$ cat src/rtl/s_read_fetcher.sv
// s_read_fetcher: S-bus read master. Streams word_cnt words starting at
// base_addr into a local FIFO and presents them on a valid/ready stream.
// Requests are only issued while outstanding + buffered words leave room in
// the FIFO, so returned data can always be accepted.
module s_read_fetcher #(
    parameter int ADDR_W     = 32,
    parameter int DATA_W     = 64,
    parameter int FIFO_DEPTH = 8,
    parameter int ADDR_STEP  = 8
) (
    input  logic              Sclk,
    input  logic              Sreset,
    input  logic              start,
    input  logic [ADDR_W-1:0] base_addr,
    input  logic [15:0]       word_cnt,
    output logic              busy,
    output logic              done,
    output logic              Srrequest,
    input  logic              Srack,
    output logic [ADDR_W-1:0] Sraddr,
    input  logic              Srstrobe,
    input  logic [DATA_W-1:0] Srdata,
    output logic              out_valid,
    input  logic              out_ready,
    output logic [DATA_W-1:0] out_data,
    output logic              out_last,
    output logic              BAD
);

    localparam int PTR_W = $clog2(FIFO_DEPTH);
    localparam int CNT_W = PTR_W + 1;
    localparam logic [CNT_W:0] DEPTH_C = (CNT_W+1)'(FIFO_DEPTH);

    localparam logic [1:0] S_IDLE  = 2'd0;
    localparam logic [1:0] S_ISSUE = 2'd1;
    localparam logic [1:0] S_DRAIN = 2'd2;
    localparam logic [1:0] S_DONE  = 2'd3;

    logic [1:0]        state;
    logic [ADDR_W-1:0] addr;
    logic [15:0]       remaining;
    logic [15:0]       job_cnt;
    logic [15:0]       pop_cnt;
    logic [CNT_W-1:0]  outstanding;
    logic [CNT_W-1:0]  fifo_count;
    logic [PTR_W-1:0]  wr_ptr;
    logic [PTR_W-1:0]  rd_ptr;
    logic [DATA_W-1:0] mem [FIFO_DEPTH];
    logic              bad;

    logic [CNT_W:0]    inflight;
    logic              have_credit;
    logic              start_ok;
    logic              accept;
    logic              stb_ok;
    logic              stb_err;
    logic              pop;

    // Credit uses registered counts only. Since the sum only grows on an
    // accept, a raised request cannot lose its credit before Srack.
    assign inflight    = {1'b0, outstanding} + {1'b0, fifo_count};
    assign have_credit = inflight < DEPTH_C;
    assign start_ok    = (state == S_IDLE) && start;
    assign Srrequest   = (state == S_ISSUE) && have_credit;
    assign accept      = Srrequest && Srack;
    assign stb_ok      = Srstrobe && (outstanding != '0);
    assign stb_err     = Srstrobe && (outstanding == '0);
    assign out_valid   = (fifo_count != '0);
    assign pop         = out_valid && out_ready;

    assign Sraddr   = addr;
    assign busy     = (state == S_ISSUE) || (state == S_DRAIN);
    assign done     = (state == S_DONE);
    assign out_data = mem[rd_ptr];
    assign out_last = out_valid && (pop_cnt == job_cnt - 16'd1);
    assign BAD      = bad;

    // Job sequencing: IDLE -> ISSUE -> DRAIN -> DONE -> IDLE.
    always_ff @(posedge Sclk or negedge Sreset) begin
        if (!Sreset) begin
            state <= S_IDLE;
        end else begin
            case (state)
                S_IDLE:  if (start) state <= (word_cnt == 16'd0) ? S_DONE : S_ISSUE;
                S_ISSUE: if (accept && remaining == 16'd1) state <= S_DRAIN;
                S_DRAIN: if (outstanding == '0 && fifo_count == '0 && pop_cnt == job_cnt)
                             state <= S_DONE;
                default: state <= S_IDLE;
            endcase
        end
    end

    // Request address, job counters and the sticky protocol-error flag.
    always_ff @(posedge Sclk or negedge Sreset) begin
        if (!Sreset) begin
            addr      <= '0;
            remaining <= '0;
            job_cnt   <= '0;
            pop_cnt   <= '0;
            bad       <= 1'b0;
        end else begin
            if (start_ok) begin
                addr      <= base_addr;
                remaining <= word_cnt;
                job_cnt   <= word_cnt;
            end else if (accept) begin
                addr      <= addr + ADDR_W'(ADDR_STEP);
                remaining <= remaining - 16'd1;
            end
            if (start_ok)
                pop_cnt <= '0;
            else if (pop)
                pop_cnt <= pop_cnt + 16'd1;
            if (start_ok)
                bad <= 1'b0;
            else if (stb_err)
                bad <= 1'b1;
        end
    end

    // Outstanding requests, FIFO occupancy and pointers.
    always_ff @(posedge Sclk or negedge Sreset) begin
        if (!Sreset) begin
            outstanding <= '0;
            fifo_count  <= '0;
            wr_ptr      <= '0;
            rd_ptr      <= '0;
        end else begin
            case ({accept, stb_ok})
                2'b10:   outstanding <= outstanding + 1'b1;
                2'b01:   outstanding <= outstanding - 1'b1;
                default: outstanding <= outstanding;
            endcase
            case ({stb_ok, pop})
                2'b10:   fifo_count <= fifo_count + 1'b1;
                2'b01:   fifo_count <= fifo_count - 1'b1;
                default: fifo_count <= fifo_count;
            endcase
            if (stb_ok) wr_ptr <= wr_ptr + 1'b1;
            if (pop)    rd_ptr <= rd_ptr + 1'b1;
        end
    end

    // FIFO storage; contents are don't-care while empty, so no reset.
    always_ff @(posedge Sclk) begin
        if (stb_ok) mem[wr_ptr] <= Srdata;
    end

endmodule

$ cat config.mk
export PLATFORM = asap7
export DESIGN_NAME = s_read_fetcher
export DESIGN_NICKNAME = d
export VERILOG_FILES = /design/src/rtl/s_read_fetcher.sv
export SDC_FILE = /design/constraint.sdc
export NUM_CORES = 1
export LEC_CHECK = 0
export ABC_AREA = 1
export BUFFER_PORTS_ARGS = -buffer_cell BUFx2_ASAP7_75t_R
export CAP_MARGIN = 20
export CORE_UTILIZATION = 30
export CORNER = BC
export DETAILED_ROUTE_END_ITERATION = 10
export PLACE_DENSITY = 0.45
export SLEW_MARGIN = 10
export SYNTH_ARGS = -nofsm -noshare
export SYNTH_HDL_FRONTEND = slang
export SYNTH_SLANG_ARGS = --single-unit
$ cat constraint.sdc
# times in ps, capacitances in fF
create_clock -name Sclk -period 290 [get_ports Sclk]
set_clock_uncertainty 5 [all_clocks]
set_input_delay 58 -clock Sclk [delete_from_list [all_inputs] [get_ports Sclk]]
set_output_delay 58 -clock Sclk [all_outputs]
set_load 0.5 [all_outputs]
# Yosys cells after proc, flatten, opt, wreduce, memory -nomap -nowiden
# Memories as Yosys holds them, arrays and structs flattened.
# Index checks and enable logic that the tools add are counted.
# classes
add_sub_neg	11
n_lt_le_gt_ge	1
eq_ne	13
mux	17
reduce_logical	23
# ops
cell	n
two-way mux 16 bit	4
two-way mux 32 bit	2
adder 32 x 4 -> 32 bit, second input constant	1
equality test 16 bit	2
subtractor 16 x 1 -> 16 bit, second input constant	2
adder 16 x 1 -> 16 bit, second input constant	1
equality test 16 x 1 -> 1 bit, second input constant	1
zero test 16 bit	1
one-hot mux 4 bit (2 select lines)	2
logical AND 1 bit	10
nonzero test 2 bit	5
adder 4 x 1 -> 4 bit, second input constant	2
equality test 2 bit, second input constant	4
zero test 4 bit	2
two-way mux 2 bit	4
nonzero test 4 bit	2
subtractor 4 x 1 -> 4 bit, second input constant	2
adder 3 x 1 -> 3 bit, second input constant	2
equality test 2 x 1 -> 1 bit, second input constant	3
one-hot mux 2 bit (3 select lines)	1
adder 4 x 4 -> 5 bit	1
less-than comparator 5 x 4 -> 1 bit, second input constant	1
two-way mux 1 bit	4
!= test 2 x 1 -> 1 bit, second input constant	2
4 further kinds	4
# totals
register_bits	97
mem_bits_rw	512
in_bits	118
output_inout_bits	102
wordCells	76
memories	1
# memory_table
memory	words	word_bits	read_ports	rd_clocked_by_memory_dff	wr	line	source
mem	8	64	1	0	1	48	logic [DATA_W-1:0] mem [FIFO_DEPTH];

# Longest topological paths before layout
# Gate-level depths: netlist of run 1.
# depth
word_depth	7
mapped_depth	14
mapped_depth_nobuf	14

# Worst setup path before layout of run 1
# No wires, ideal clock.
# synth_timing
path_type	register to output
start	register job_cnt[0]
end	output port out_last
arrival_ps	224.9
required_ps	227.0
path_slack_ps	2.1
stages_incl_launch_ff	10
n_path_buf	0
path_cell_list	DFFASRHQNx1 > NAND2x1 > NOR3x1 > NAND3x1 > NOR3x1 > NAND3x1 > NOR3x1 > NAND2x1 > XOR2x2 > NOR3x1
# synth_via
elab_chain_len	3
# synth_rtl
element	line	source
start: declaration	42	logic [15:0] job_cnt;
start signal: assignment	105	job_cnt <= word_cnt;
subtractor 16 x 1 -> 16 bit	75	assign out_last = out_valid && (pop_cnt == job_cnt - 16'd1);
equality test 16 bit	75	
logical AND 1 bit	75	
end: declaration	26	output logic out_last,
# Every way passes these cells.

# Final worst setup path of run 1
# layout_timing
start	register job_cnt[2]
end	output port out_last
# Same word-level chain as after synthesis.

==> results_dict.tcl, run 1 <==
set metrics [dict create \
    htreeDepth 2 \
    arrival_ps 294 \
    synth.avg_cell_area_um2 0.1275 \
    start_util 0.3019 \
    final_cell_area_um2 504.0 \
    max_cap_viol_count 0 \
    required_ps 227 \
    maxSlewViolCount 0 \
    drive_gt1_frac 0.3116 \
    clk_pin_slew_ps 16 \
    dp_worst_setup_slack_ps 9.400 \
    finalPower_w 0.01896 \
    wl_m2_mm 5.189 \
    drc_errors 0 \
    peakVddDrop_uv 9291 \
    max_freq_mhz 2798 \
    yosys.area.top_type "DFFHQNx1" \
    rr_worst_depth 9 \
    fin_tns_setup_ps -2949 \
    cts_made_buffers 37 \
    violations "setup timing" \
    synth_seq_cells 609 \
    crit_path_cell_trace "NAND2x1, NOR3x1, NAND3x1, NOR3x1, NAND3x1, NOR3x1, NAND2x1, XOR2x2, NOR3x1, BUFx3" \
    reg2reg_slack_ps 14 \
    cts_sinks 609 \
    core_region_area_um2 1394 \
    synth_ff_type "DFFHQNx1" \
    synth_top_area_share 0.3546 \
    cpLargestDelayFamily "simple AND/OR/NAND/NOR gates" \
    slew-limit-headroom 0.4995 \
    num_vias 30133 \
    netlist_top_cells_area "DFFHQNx1 35%, AO21x1 11%, NOR2x1 9.0%" \
    internal_power_w 0.01262 \
    clk_latency_ps 75 \
    ys_warn_count 1 \
    postSynthCellCount 3302 \
    worst_r2r_startpoint "outstanding[2]" \
    r2r-end "mem[3][20]" \
    async_reset_ff_frac 0.1593 \
    synth_area_um2 421.0 \
    hold_end "mem[7][2]" \
    yosysSeqAreaShare 0.4420 \
    wl_mm 11.33 \
    min_path_cells 3 \
    p_comb_frac 0.508 \
    overflow 0 \
    worst_pin_slew_ps 160.2 \
    grt_usage 0.08361 \
    path_buf_inv 1 \
    grt_pass1_vias 26860 \
    row_count 138 \
    die_area_um2 1557 \
    numPortBuffers 219 \
    p_per_area_nw_per_um2 37610 \
    layout_min_cycle_time_ps 357.4 \
    final_net_count 3983 \
    synth.distinct_cells 46 \
    rsz0062_at_grt "yes" \
    grt_pass1_wl_mm 16.23 \
    startpoint_type "register" \
    max_stage_delay_ps 44 \
    dr_wl_m3_mm 5.290 \
    path_max_fanout 3 \
    setup_slack_ps -67.44 \
    drt_iter0_markers 608 \
    area_growth_pct 19.72 \
    die_x_um 39.46 \
    antennaDiodeCount 0 \
    die_h_um 39.46 \
    dpl.hpwl_mm 6.891 \
    seqPwrFrac 0.341 \
    power_frac_clock 0.150 \
    crit_top_cell "NOR3x1" \
    finalSetupViolations 65 \
    netSwitchingFraction 0.3341 \
    dpl_cell_area_um2 452.9 \
    finalCritPeriodShare 1.233 \
    critPathSlowestCell "DFFASRHQNx1" \
    hold_path.startpoint "Srdata[2]" \
    firstDrtPassIters 6 \
    cts_buffer_depth 3 \
    switching_power_w 0.006334 \
    status "finished, violations left" \
    antenna_left 0 \
    crit_type "reg2out" \
    hold_path.class "in2reg" \
    tritoncts "built" \
    hold_viol 0 \
    gp_congestion 0.5428 \
    cp-end-kind "output pin" \
    wl_m4_um 600 \
    wl_per_cell_um 2.674 \
    cts_root_buf "BUFx8" \
    top_level_ports 220 \
    power_leakage_nw 289.7 \
    vias_per_cell 7.114 \
    grt_max_degree 62 \
]
-- synth_stat cells (41+ instances only) --
library cell  count
OA21x2          284
BUFx2           207
AO221x1         134
AO21x1          528
OA22x2           49
XOR2x2           41
AOI21x1          59
DFFASRHQNx1      97
NAND2x1         206
AND2x2           44
NOR2x1          432
DFFHQNx1        512
INVx1           534
-- routing by layer --
metal  part of all wire  vias up  GRT usage
M3                 0.47     1007     0.1651
M1                    -    11754          -
M6                    0        0          0
M5                0.022        0    0.01317
M7                    0        -          0
M2                 0.46    17188     0.2132
M4                0.053      184    0.01607
-- through the flow --
step                        util  instances  hold WS, ps
after global routing      0.3615       4236        1.414
after CTS                 0.3577       4208       0.2455
after global placement    0.3248       3893        34.61
final                     0.3615       4236        8.473
after detailed placement  0.3248       3893        35.15
after floorplan                -       3398        33.11
-- sequential cells by signal, indices dropped and copies added (netlist names) --
signal	cells
pop_cnt	16
mem	512
fifo_count	4
state	2
remaining	16
job_cnt	16
outstanding	4
wr_ptr	3
rd_ptr	3
BAD	1
Sraddr	32
-- worst max path at each step --
stage               startpoint      endpoint  slack (ps)  cells past startpoint
global route        job_cnt[2]      out_last         -87                     10
global placement    job_cnt[2]      out_last          10                     10
floorplan           job_cnt[0]      out_last           2                      9
finish              job_cnt[2]      out_last         -67                     10
detailed placement   rd_ptr[0]  out_data[28]           9                      7
CTS                 job_cnt[2]      out_last         -80                     10
-- final cells by class --
type	instances	area (um2)
Clock inverter	11	1.137
Inverter	541	24.09
Fill cell	6900	890.3
Tie cell	97	4.243
Tap cell	346	10.09
Multi-Input combinational cell	1935	196.1
Clock buffer	57	16.29
Sequential cell	609	186.1
Timing Repair Buffer	640	66.02
-- layout by cell type (no fill, tap or decap), types with 74 or more instances in the layout --
| cell type | instances |
|---|---|
| AO21x1 | 525 |
| AO221x1 | 134 |
| BUFx2 | 335 |
| BUFx3 | 168 |
| BUFx6f | 74 |
| DFFASRHQNx1 | 97 |
| DFFHQNx1 | 512 |
| INVx1 | 530 |
| NAND2x1 | 192 |
| NOR2x1 | 430 |
| OA21x2 | 284 |
| TIEHIx1 | 97 |
-- logic make-up (layout without fill, tap and decap cells) --
kind of cell             count (synthesis)  count (layout)  share of synthesized area
AO/OA/AOI/OAI                         1110            1110                     0.2746
AND/OR/NAND/NOR                        765             765                     0.1656
buffers and inverters                  757            1249                    0.09458
flip-flops                             609             609                     0.4420
XOR/XNOR                                55              55                    0.02099
adder cells (fa/ha/maj)                  5               5                   0.002251
other                                    1              97                  0.0001039
-- power by group through the flow --
stage	Sequential [W]	Combinational, W	Clock, W
floorplan	0.00653	0.00650	0
global placement	0.00660	0.00821	0
detailed placement	0.00659	0.00821	0
CTS	0.00648	0.00940	0.00290
global route	0.00654	0.0101	0.00298
finish	0.00647	0.00963	0.00285
-- repair_timing --
| item | in CTS | in global routing |
|---|---|---|
| hold endpoints to repair | 217 | 1 |
| endpoints found under the setup margin | 65 | 65 |
| gates resized for setup | 171 | 43 |
| pin swaps | 90 | 73 |
| cloned | 25 | 10 |
| hold buffers | 179 | 1 |
| setup buffers | 43 | 20 |
-- worst register-to-register path: stages, from the launching register on --
cell and delay (ps):
DFFASRHQNx1 50, AND4x1 25, INVx1 14, AND2x2 25
INVx1 19, OR4x2 44, BUFx6f 24, BUFx3 33
NOR2x1 12, AO21x1 13
(Power assumes the default switching activity.)
==> run 2, diff against run 1 <==
ABC_AREA = 0   (was 1)
==> run 2 against run 1 <==
The flow still finishes with violations (setup timing). Power is 5.2% higher. Die area is 0.13% lower. Critical path depth is 3 lower. Area after synthesis is 0.14% lower. Final area is 0.17% lower. Routed wire length is 1.2% lower. Sequential share of layout area is 0.062 points higher. Fmax is 3.7% higher. Clock power is 10% lower. Critical path type unchanged.
==> results_dict.tcl, run 2 <==
set metrics [dict create \
    synth_common_cells "650 x AO21x1, 538 x NOR2x1, 512 x DFFHQNx1, 270 x INVx1, 233 x BUFx2" \
    dpl.hpwl_mm 6.550 \
    synth.distinct_cells 42 \
    clk_latency_ps 76 \
    setup_slack_ps -54.78 \
    violations "setup timing" \
    max_freq_mhz 2900 \
    crit_type "reg2out" \
    vias_per_cell 7.210 \
    firstDrtPassIters 4 \
    required_ps 227 \
    hold_path.class "in2reg" \
    async_reset_ff_frac 0.1593 \
    drive_gt1_frac 0.3101 \
    clk_pin_slew_ps 14 \
    grt_pass1_vias 26795 \
    cp-end-kind "output pin" \
    grt_max_degree 77 \
    yosys.area.top_type "DFFHQNx1" \
    antenna_left 0 \
    rsz0062_at_grt "yes" \
    post-place-cells 3821 \
    wl_mm 11.20 \
    peakVddDrop_uv 10090 \
    finalCritPeriodShare 1.189 \
    drt_iter0_markers 698 \
    die_area_um2 1555 \
    hold_viol 0 \
    finalSetupViolations 65 \
    area_growth_pct 19.68 \
    row_count 138 \
    final_cell_mix "650 x AO21x1, 536 x NOR2x1, 512 x DFFHQNx1" \
    max_cap_viol_count 0 \
    cts_sinks 609 \
    top_register "mem" \
    utilization 0.3614 \
    synth_area_um2 420.4 \
    yosysMostFrequentCell "AO21x1" \
    die_x_um 39.44 \
    slew-limit-headroom 0.4159 \
    use_m3 0.1655 \
    startpoint_type "register" \
    numPortBuffers 219 \
    arrival_ps 282 \
    p_per_area_nw_per_um2 39620 \
    drc_errors 0 \
    mostFrequentLayoutCell "AO21x1" \
    layout_min_cycle_time_ps 344.8 \
    reg2reg_slack_ps 16 \
    synth_top_area_share 0.3551 \
    final_net_count 3882 \
    htreeDepth 2 \
    start_util 0.3020 \
    worst_pin_slew_ps 186.9 \
    synth_ff_type "DFFHQNx1" \
    synth.avg_cell_area_um2 0.1288 \
    tritoncts "built" \
    core_region_area_um2 1392 \
    num_vias 29791 \
    ys_warn_count 1 \
    gp_congestion 0.5377 \
    fillers 6810 \
    grt_use_m4 0.01680 \
    path_max_fanout 6 \
    top_level_ports 220 \
    wl_per_cell_um 2.710 \
    grt_pass1_wl_mm 16.15 \
    cts_buffer_depth 3 \
    largest_register_ff_count 512 \
    grt_use_m2 0.2068 \
    die_h_um 39.44 \
    postSynthCellCount 3264 \
    overflow 0 \
    cts_made_buffers 37 \
    netlist_top_cells_area "DFFHQNx1 36%, AO21x1 14%, NOR2x1 11%" \
    yosysSeqAreaShare 0.4426 \
    power_leakage_nw 313.7 \
    antennaDiodeCount 0 \
    synth_seq_cells 609 \
    grt_usage 0.08253 \
    busiest_layer "M2" \
    maxSlewViolCount 0 \
    status "finished, violations left" \
    finalNonFillerCells 4132 \
    fin_tns_setup_ps -3120 \
    cts_root_buf "BUFx8" \
]
-- run 2: changes by cell type after synthesis, sizes merged, moves of 73 or more --
cell,previous run,this run
AO221,134,5
OR3,2,87
OA211,20,200
AO21,530,652
INV,541,270
NOR2,437,538
OA21,284,70
OR2,3,76
-- run 2: kinds of logic (layout without fill, tap and decap cells) --
group	Yosys count	in the layout	synth area share
DFF	609	609	0.4426
and+or+nand+nor	1048	1048	0.2222
adders and majority gates	5	5	0.002254
AOI/OAI and AO/OA	1033	1033	0.2401
buffers and inverters	509	935	0.07005
xor gates and xnor gates	59	59	0.02271
other	1	97	0.0001040
-- run 2: area by class of cell --
| class | count | area [um2] | share of cell area |
|---|---|---|---|
| clock buffer | 50 | 13.44 | 0.02672 |
| inverter | 270 | 11.98 | 0.02382 |
| sequential | 609 | 186.1 | 0.3698 |
| tie | 97 | 4.243 | 0.008432 |
| tap | 346 | 10.09 | 0.02005 |
| clock inverter | 15 | 1.575 | 0.003129 |
| timing repair buffer | 600 | 67.86 | 0.1349 |
| multi-input combinational | 2145 | 207.9 | 0.4132 |
-- run 2: power breakdown --
| part | internal (W) | total, W | switching [W] |
|---|---|---|---|
| registers | 0.00583 | 0.00706 | 0.00123 |
| logic | 0.00603 | 0.0103 | 0.00428 |
| clock network | 0.00133 | 0.00256 | 0.00123 |
| total | 0.0132 | 0.0199 | 0.00675 |
-- run 2: critical path, stage by stage (launching register included) --
cell,delay [ps]
DFFASRHQNx1,44
AND4x2,32
AND5x2,36
XNOR2x2,28
OAI21x1,8
AO21x1,15
AND4x1,26
BUFx3,15
-- run 2: final timing paths --
path | to | startpoint | cells after the start
setup / recovery | out_last | job_cnt[3] | 7
hold / removal | job_cnt[10] | word_cnt[10] | 3
setup reg to reg | mem[7][13] | outstanding[1] | 7
hold reg to reg | pop_cnt[13] | pop_cnt[13] | 1
max in group asynchronous | pop_cnt[0] | Sreset | 4
min in group asynchronous | Sraddr[9] | Sreset | 4
-- run 2: routing by layer --
layer,vias to the layer above,wire length (um)
M7,-,0
M6,2,0
M5,2,247
M4,197,573
M3,959,5290
M2,16900,5084
M1,11731,-
-- run 2: metrics by stage --
step / hold WS (ps) / area [um2] / total power, W / setup slack (ps)
2_1_floorplan: 36.10 / 424.6 / 0.01410 / 11.34
3_3_place_gp: 39.48 / 450.5 / 0.01569 / 13.78
3_5_place_dp: 40.21 / 450.5 / 0.01570 / 13.96
4_1_cts: 0.009499 / 497.1 / 0.01971 / -64.51
5_1_grt: 2.256 / 503.2 / 0.02066 / -69.40
6_report: 8.829 / 503.2 / 0.01994 / -54.78
-- run 2: timing repair --
item                                   in CTS  in global routing
endpoints found under the hold margin     623                  0
gates cloned                               57                 15
pin swaps                                  78                 80
setup endpoints to repair                  66                 66
gates resized for setup                   269                 91
setup buffers                              38                 17
hold buffers                              128                  0
==> run 3, diff against run 2 <==
CORE_ASPECT_RATIO = 1.2   (was default)
==> run 3 against run 2 <==
The flow still finishes with violations (setup timing). Via count down 0.52%. Critical path depth up 1. Routed wire length down 2.6%. Non-clock buffer count down 1. Utilization down 0.23 points. Worst hold slack better by 2.5 ps. Combinational power about the same. Setup slack worse by 0.80 ps. Sequential power about the same. Power down 1.5%. Die area about the same. Largest cell class unchanged. Largest power group unchanged.
==> results_dict.tcl, run 3 (synthesis results as in run 2) <==
set metrics [dict create \
    status "finished, violations left" \
    violations "setup timing" \
    cts_made_buffers 35 \
    grt_pass1_vias 26872 \
    peakVddDrop_uv 7521 \
    cts_sinks 609 \
    final_cell_mix "650 x AO21x1, 536 x NOR2x1, 512 x DFFHQNx1" \
    cp-startpoint "rd_ptr[0]" \
    antennaDiodeCount 0 \
    startpoint_type "register" \
    fillers 6788 \
    maxSlewViolCount 0 \
    rsz0062_at_grt "yes" \
    core_region_area_um2 1391 \
    wl_per_cell_um 2.621 \
    clk_pin_slew_ps 17 \
    cp-endpoint "out_data[43]" \
    grt_usage 0.08185 \
    drt_iter0_markers 549 \
    p_comb_frac 0.507 \
    hold_path.startpoint "Srdata[23]" \
    overflow 0 \
    tritoncts "built" \
    top_level_ports 220 \
    wl_mm 10.90 \
    dpl.hpwl_mm 6.662 \
    drive_gt1_frac 0.3051 \
    clk_latency_ps 75 \
    die_x_um 36.17 \
    mostFrequentLayoutCell "AO21x1" \
    seqPwrFrac 0.359 \
    crit_type "reg2out" \
    worst_r2r_startpoint "outstanding[1]" \
    finalSetupViolations 65 \
    rr_worst_depth 7 \
    multi_input_area_um2 207.1 \
    netSwitchingFraction 0.3346 \
    htreeDepth 2 \
    drc_errors 0 \
    regArea_um2 186.1 \
    row_count 151 \
    setup_slack_ps -55.58 \
    cts_buffer_depth 3 \
    wl_m2_mm 4.886 \
    power_leakage_nw 309.2 \
    gp_congestion 0.5340 \
    area_growth_pct 18.84 \
    utilization 0.3591 \
    final_net_count 3879 \
    cp-end-kind "output pin" \
    vias_per_cell 7.124 \
    grt_max_degree 66 \
    start_util 0.3022 \
    cts_root_buf "BUFx8" \
    die_area_um2 1556 \
    internal_power_w 0.01306 \
    hold_path.class "in2reg" \
    antenna_left 0 \
    slew-limit-headroom 0.5990 \
    grt_pass1_wl_mm 15.93 \
    worst_pin_slew_ps 128.3 \
    num_vias 29637 \
    wl_m4_um 536 \
    path_max_fanout 30 \
    numPortBuffers 219 \
    power_frac_clock 0.134 \
    reg2reg_slack_ps 16 \
    finalCritPeriodShare 1.192 \
    firstDrtPassIters 4 \
    max_cap_viol_count 0 \
    dr_wl_m3_mm 5.247 \
    holdWs_ps 11.33 \
    max_freq_mhz 2894 \
    p_per_area_nw_per_um2 39280 \
    die_h_um 43.01 \
    dp_worst_setup_slack_ps 5.310 \
    switching_power_w 0.006567 \
    hold_viol 0 \
    required_ps 227 \
    arrival_ps 283 \
    layout_min_cycle_time_ps 345.6 \
    r2r-end "mem[5][33]" \
    largest_register_ff_count 512 \
    top_register "mem" \
]
[run 3: changes by cell type in the layout (fill, tap and decap cells not counted), sizes merged]
| cell | before | now |
|---|---|---|
| BUF | 650 | 655 |
| CKINVDC | 1 | 0 |
| INV | 284 | 276 |
[run 3: power groups by stage]
stage	Clock, W	Combinational (W)	Sequential (W)
final	0.00263	0.00995	0.00705
after global routing	0.00276	0.0105	0.00714
after CTS	0.00268	0.0100	0.00706
after detailed placement	0	0.00863	0.00715
after global placement	0	0.00861	0.00716
after floorplan	0	0.00706	0.00704
[run 3: what timing repair did]
| item | 4_1_cts | 5_1_grt |
|---|---|---|
| hold buffers | 130 | 0 |
| endpoints found under the hold margin | 583 | 0 |
| endpoints found under the setup margin | 66 | 66 |
| resized for setup | 251 | 23 |
| setup buffers | 35 | 3 |
| pin swaps | 92 | 52 |
| gates cloned | 46 | 4 |
[run 3: worst min-delay path by stage]
stage | endpoint | slack, ps | cells after the start
after global routing | remaining[6] | 4 | 3
after global placement | pop_cnt[13] | 39 | 1
after floorplan | BAD | 36 | 0
after CTS | remaining[6] | 0.02 | 3
final | mem[2][23] | 11 | 3
after detailed placement | pop_cnt[13] | 38 | 1
[run 3: layout make-up]
class / instances / share of cell area
clock buffers: 56 / 0.02953
clock inverters: 6 / 0.001138
inverters: 270 / 0.02402
multi-input cells: 2145 / 0.4144
flip-flops and latches: 609 / 0.3724
well taps: 378 / 0.02206
tie cells: 97 / 0.008491
repair buffers: 599 / 0.1280
[run 3: worst max-delay path: stages, from the launching register on]
cell and delay [ps]:
DFFASRHQNx1 47, BUFx3 19, BUFx12f 13, BUFx6f 23, NAND2x1 19, OA211x2 21
OR3x1 12, OA21x2 16, BUFx3 12
[run 3: metal layers]
metal  global-route usage  up-vias  share of wire
M1                      -    11718              -
M2                 0.2015    16862           0.45
M3                 0.1668      872           0.48
M4                0.01633      185          0.049
M5                0.01296        0          0.021
M6                      0        0              0
M7                      0        -              0
[run 3: through the flow]
stage | total power (W) | cells | cell area (um2) | TNS [ps]
finish | 0.01963 | 4160 | 499.7 | -2960
floorplan | 0.01410 | 3360 | 424.6 | 0
detailed placement | 0.01578 | 3886 | 453.7 | 0
global placement | 0.01577 | 3886 | 453.7 | 0
CTS | 0.01975 | 4159 | 498.8 | -3613
global route | 0.02037 | 4160 | 499.7 | -3951
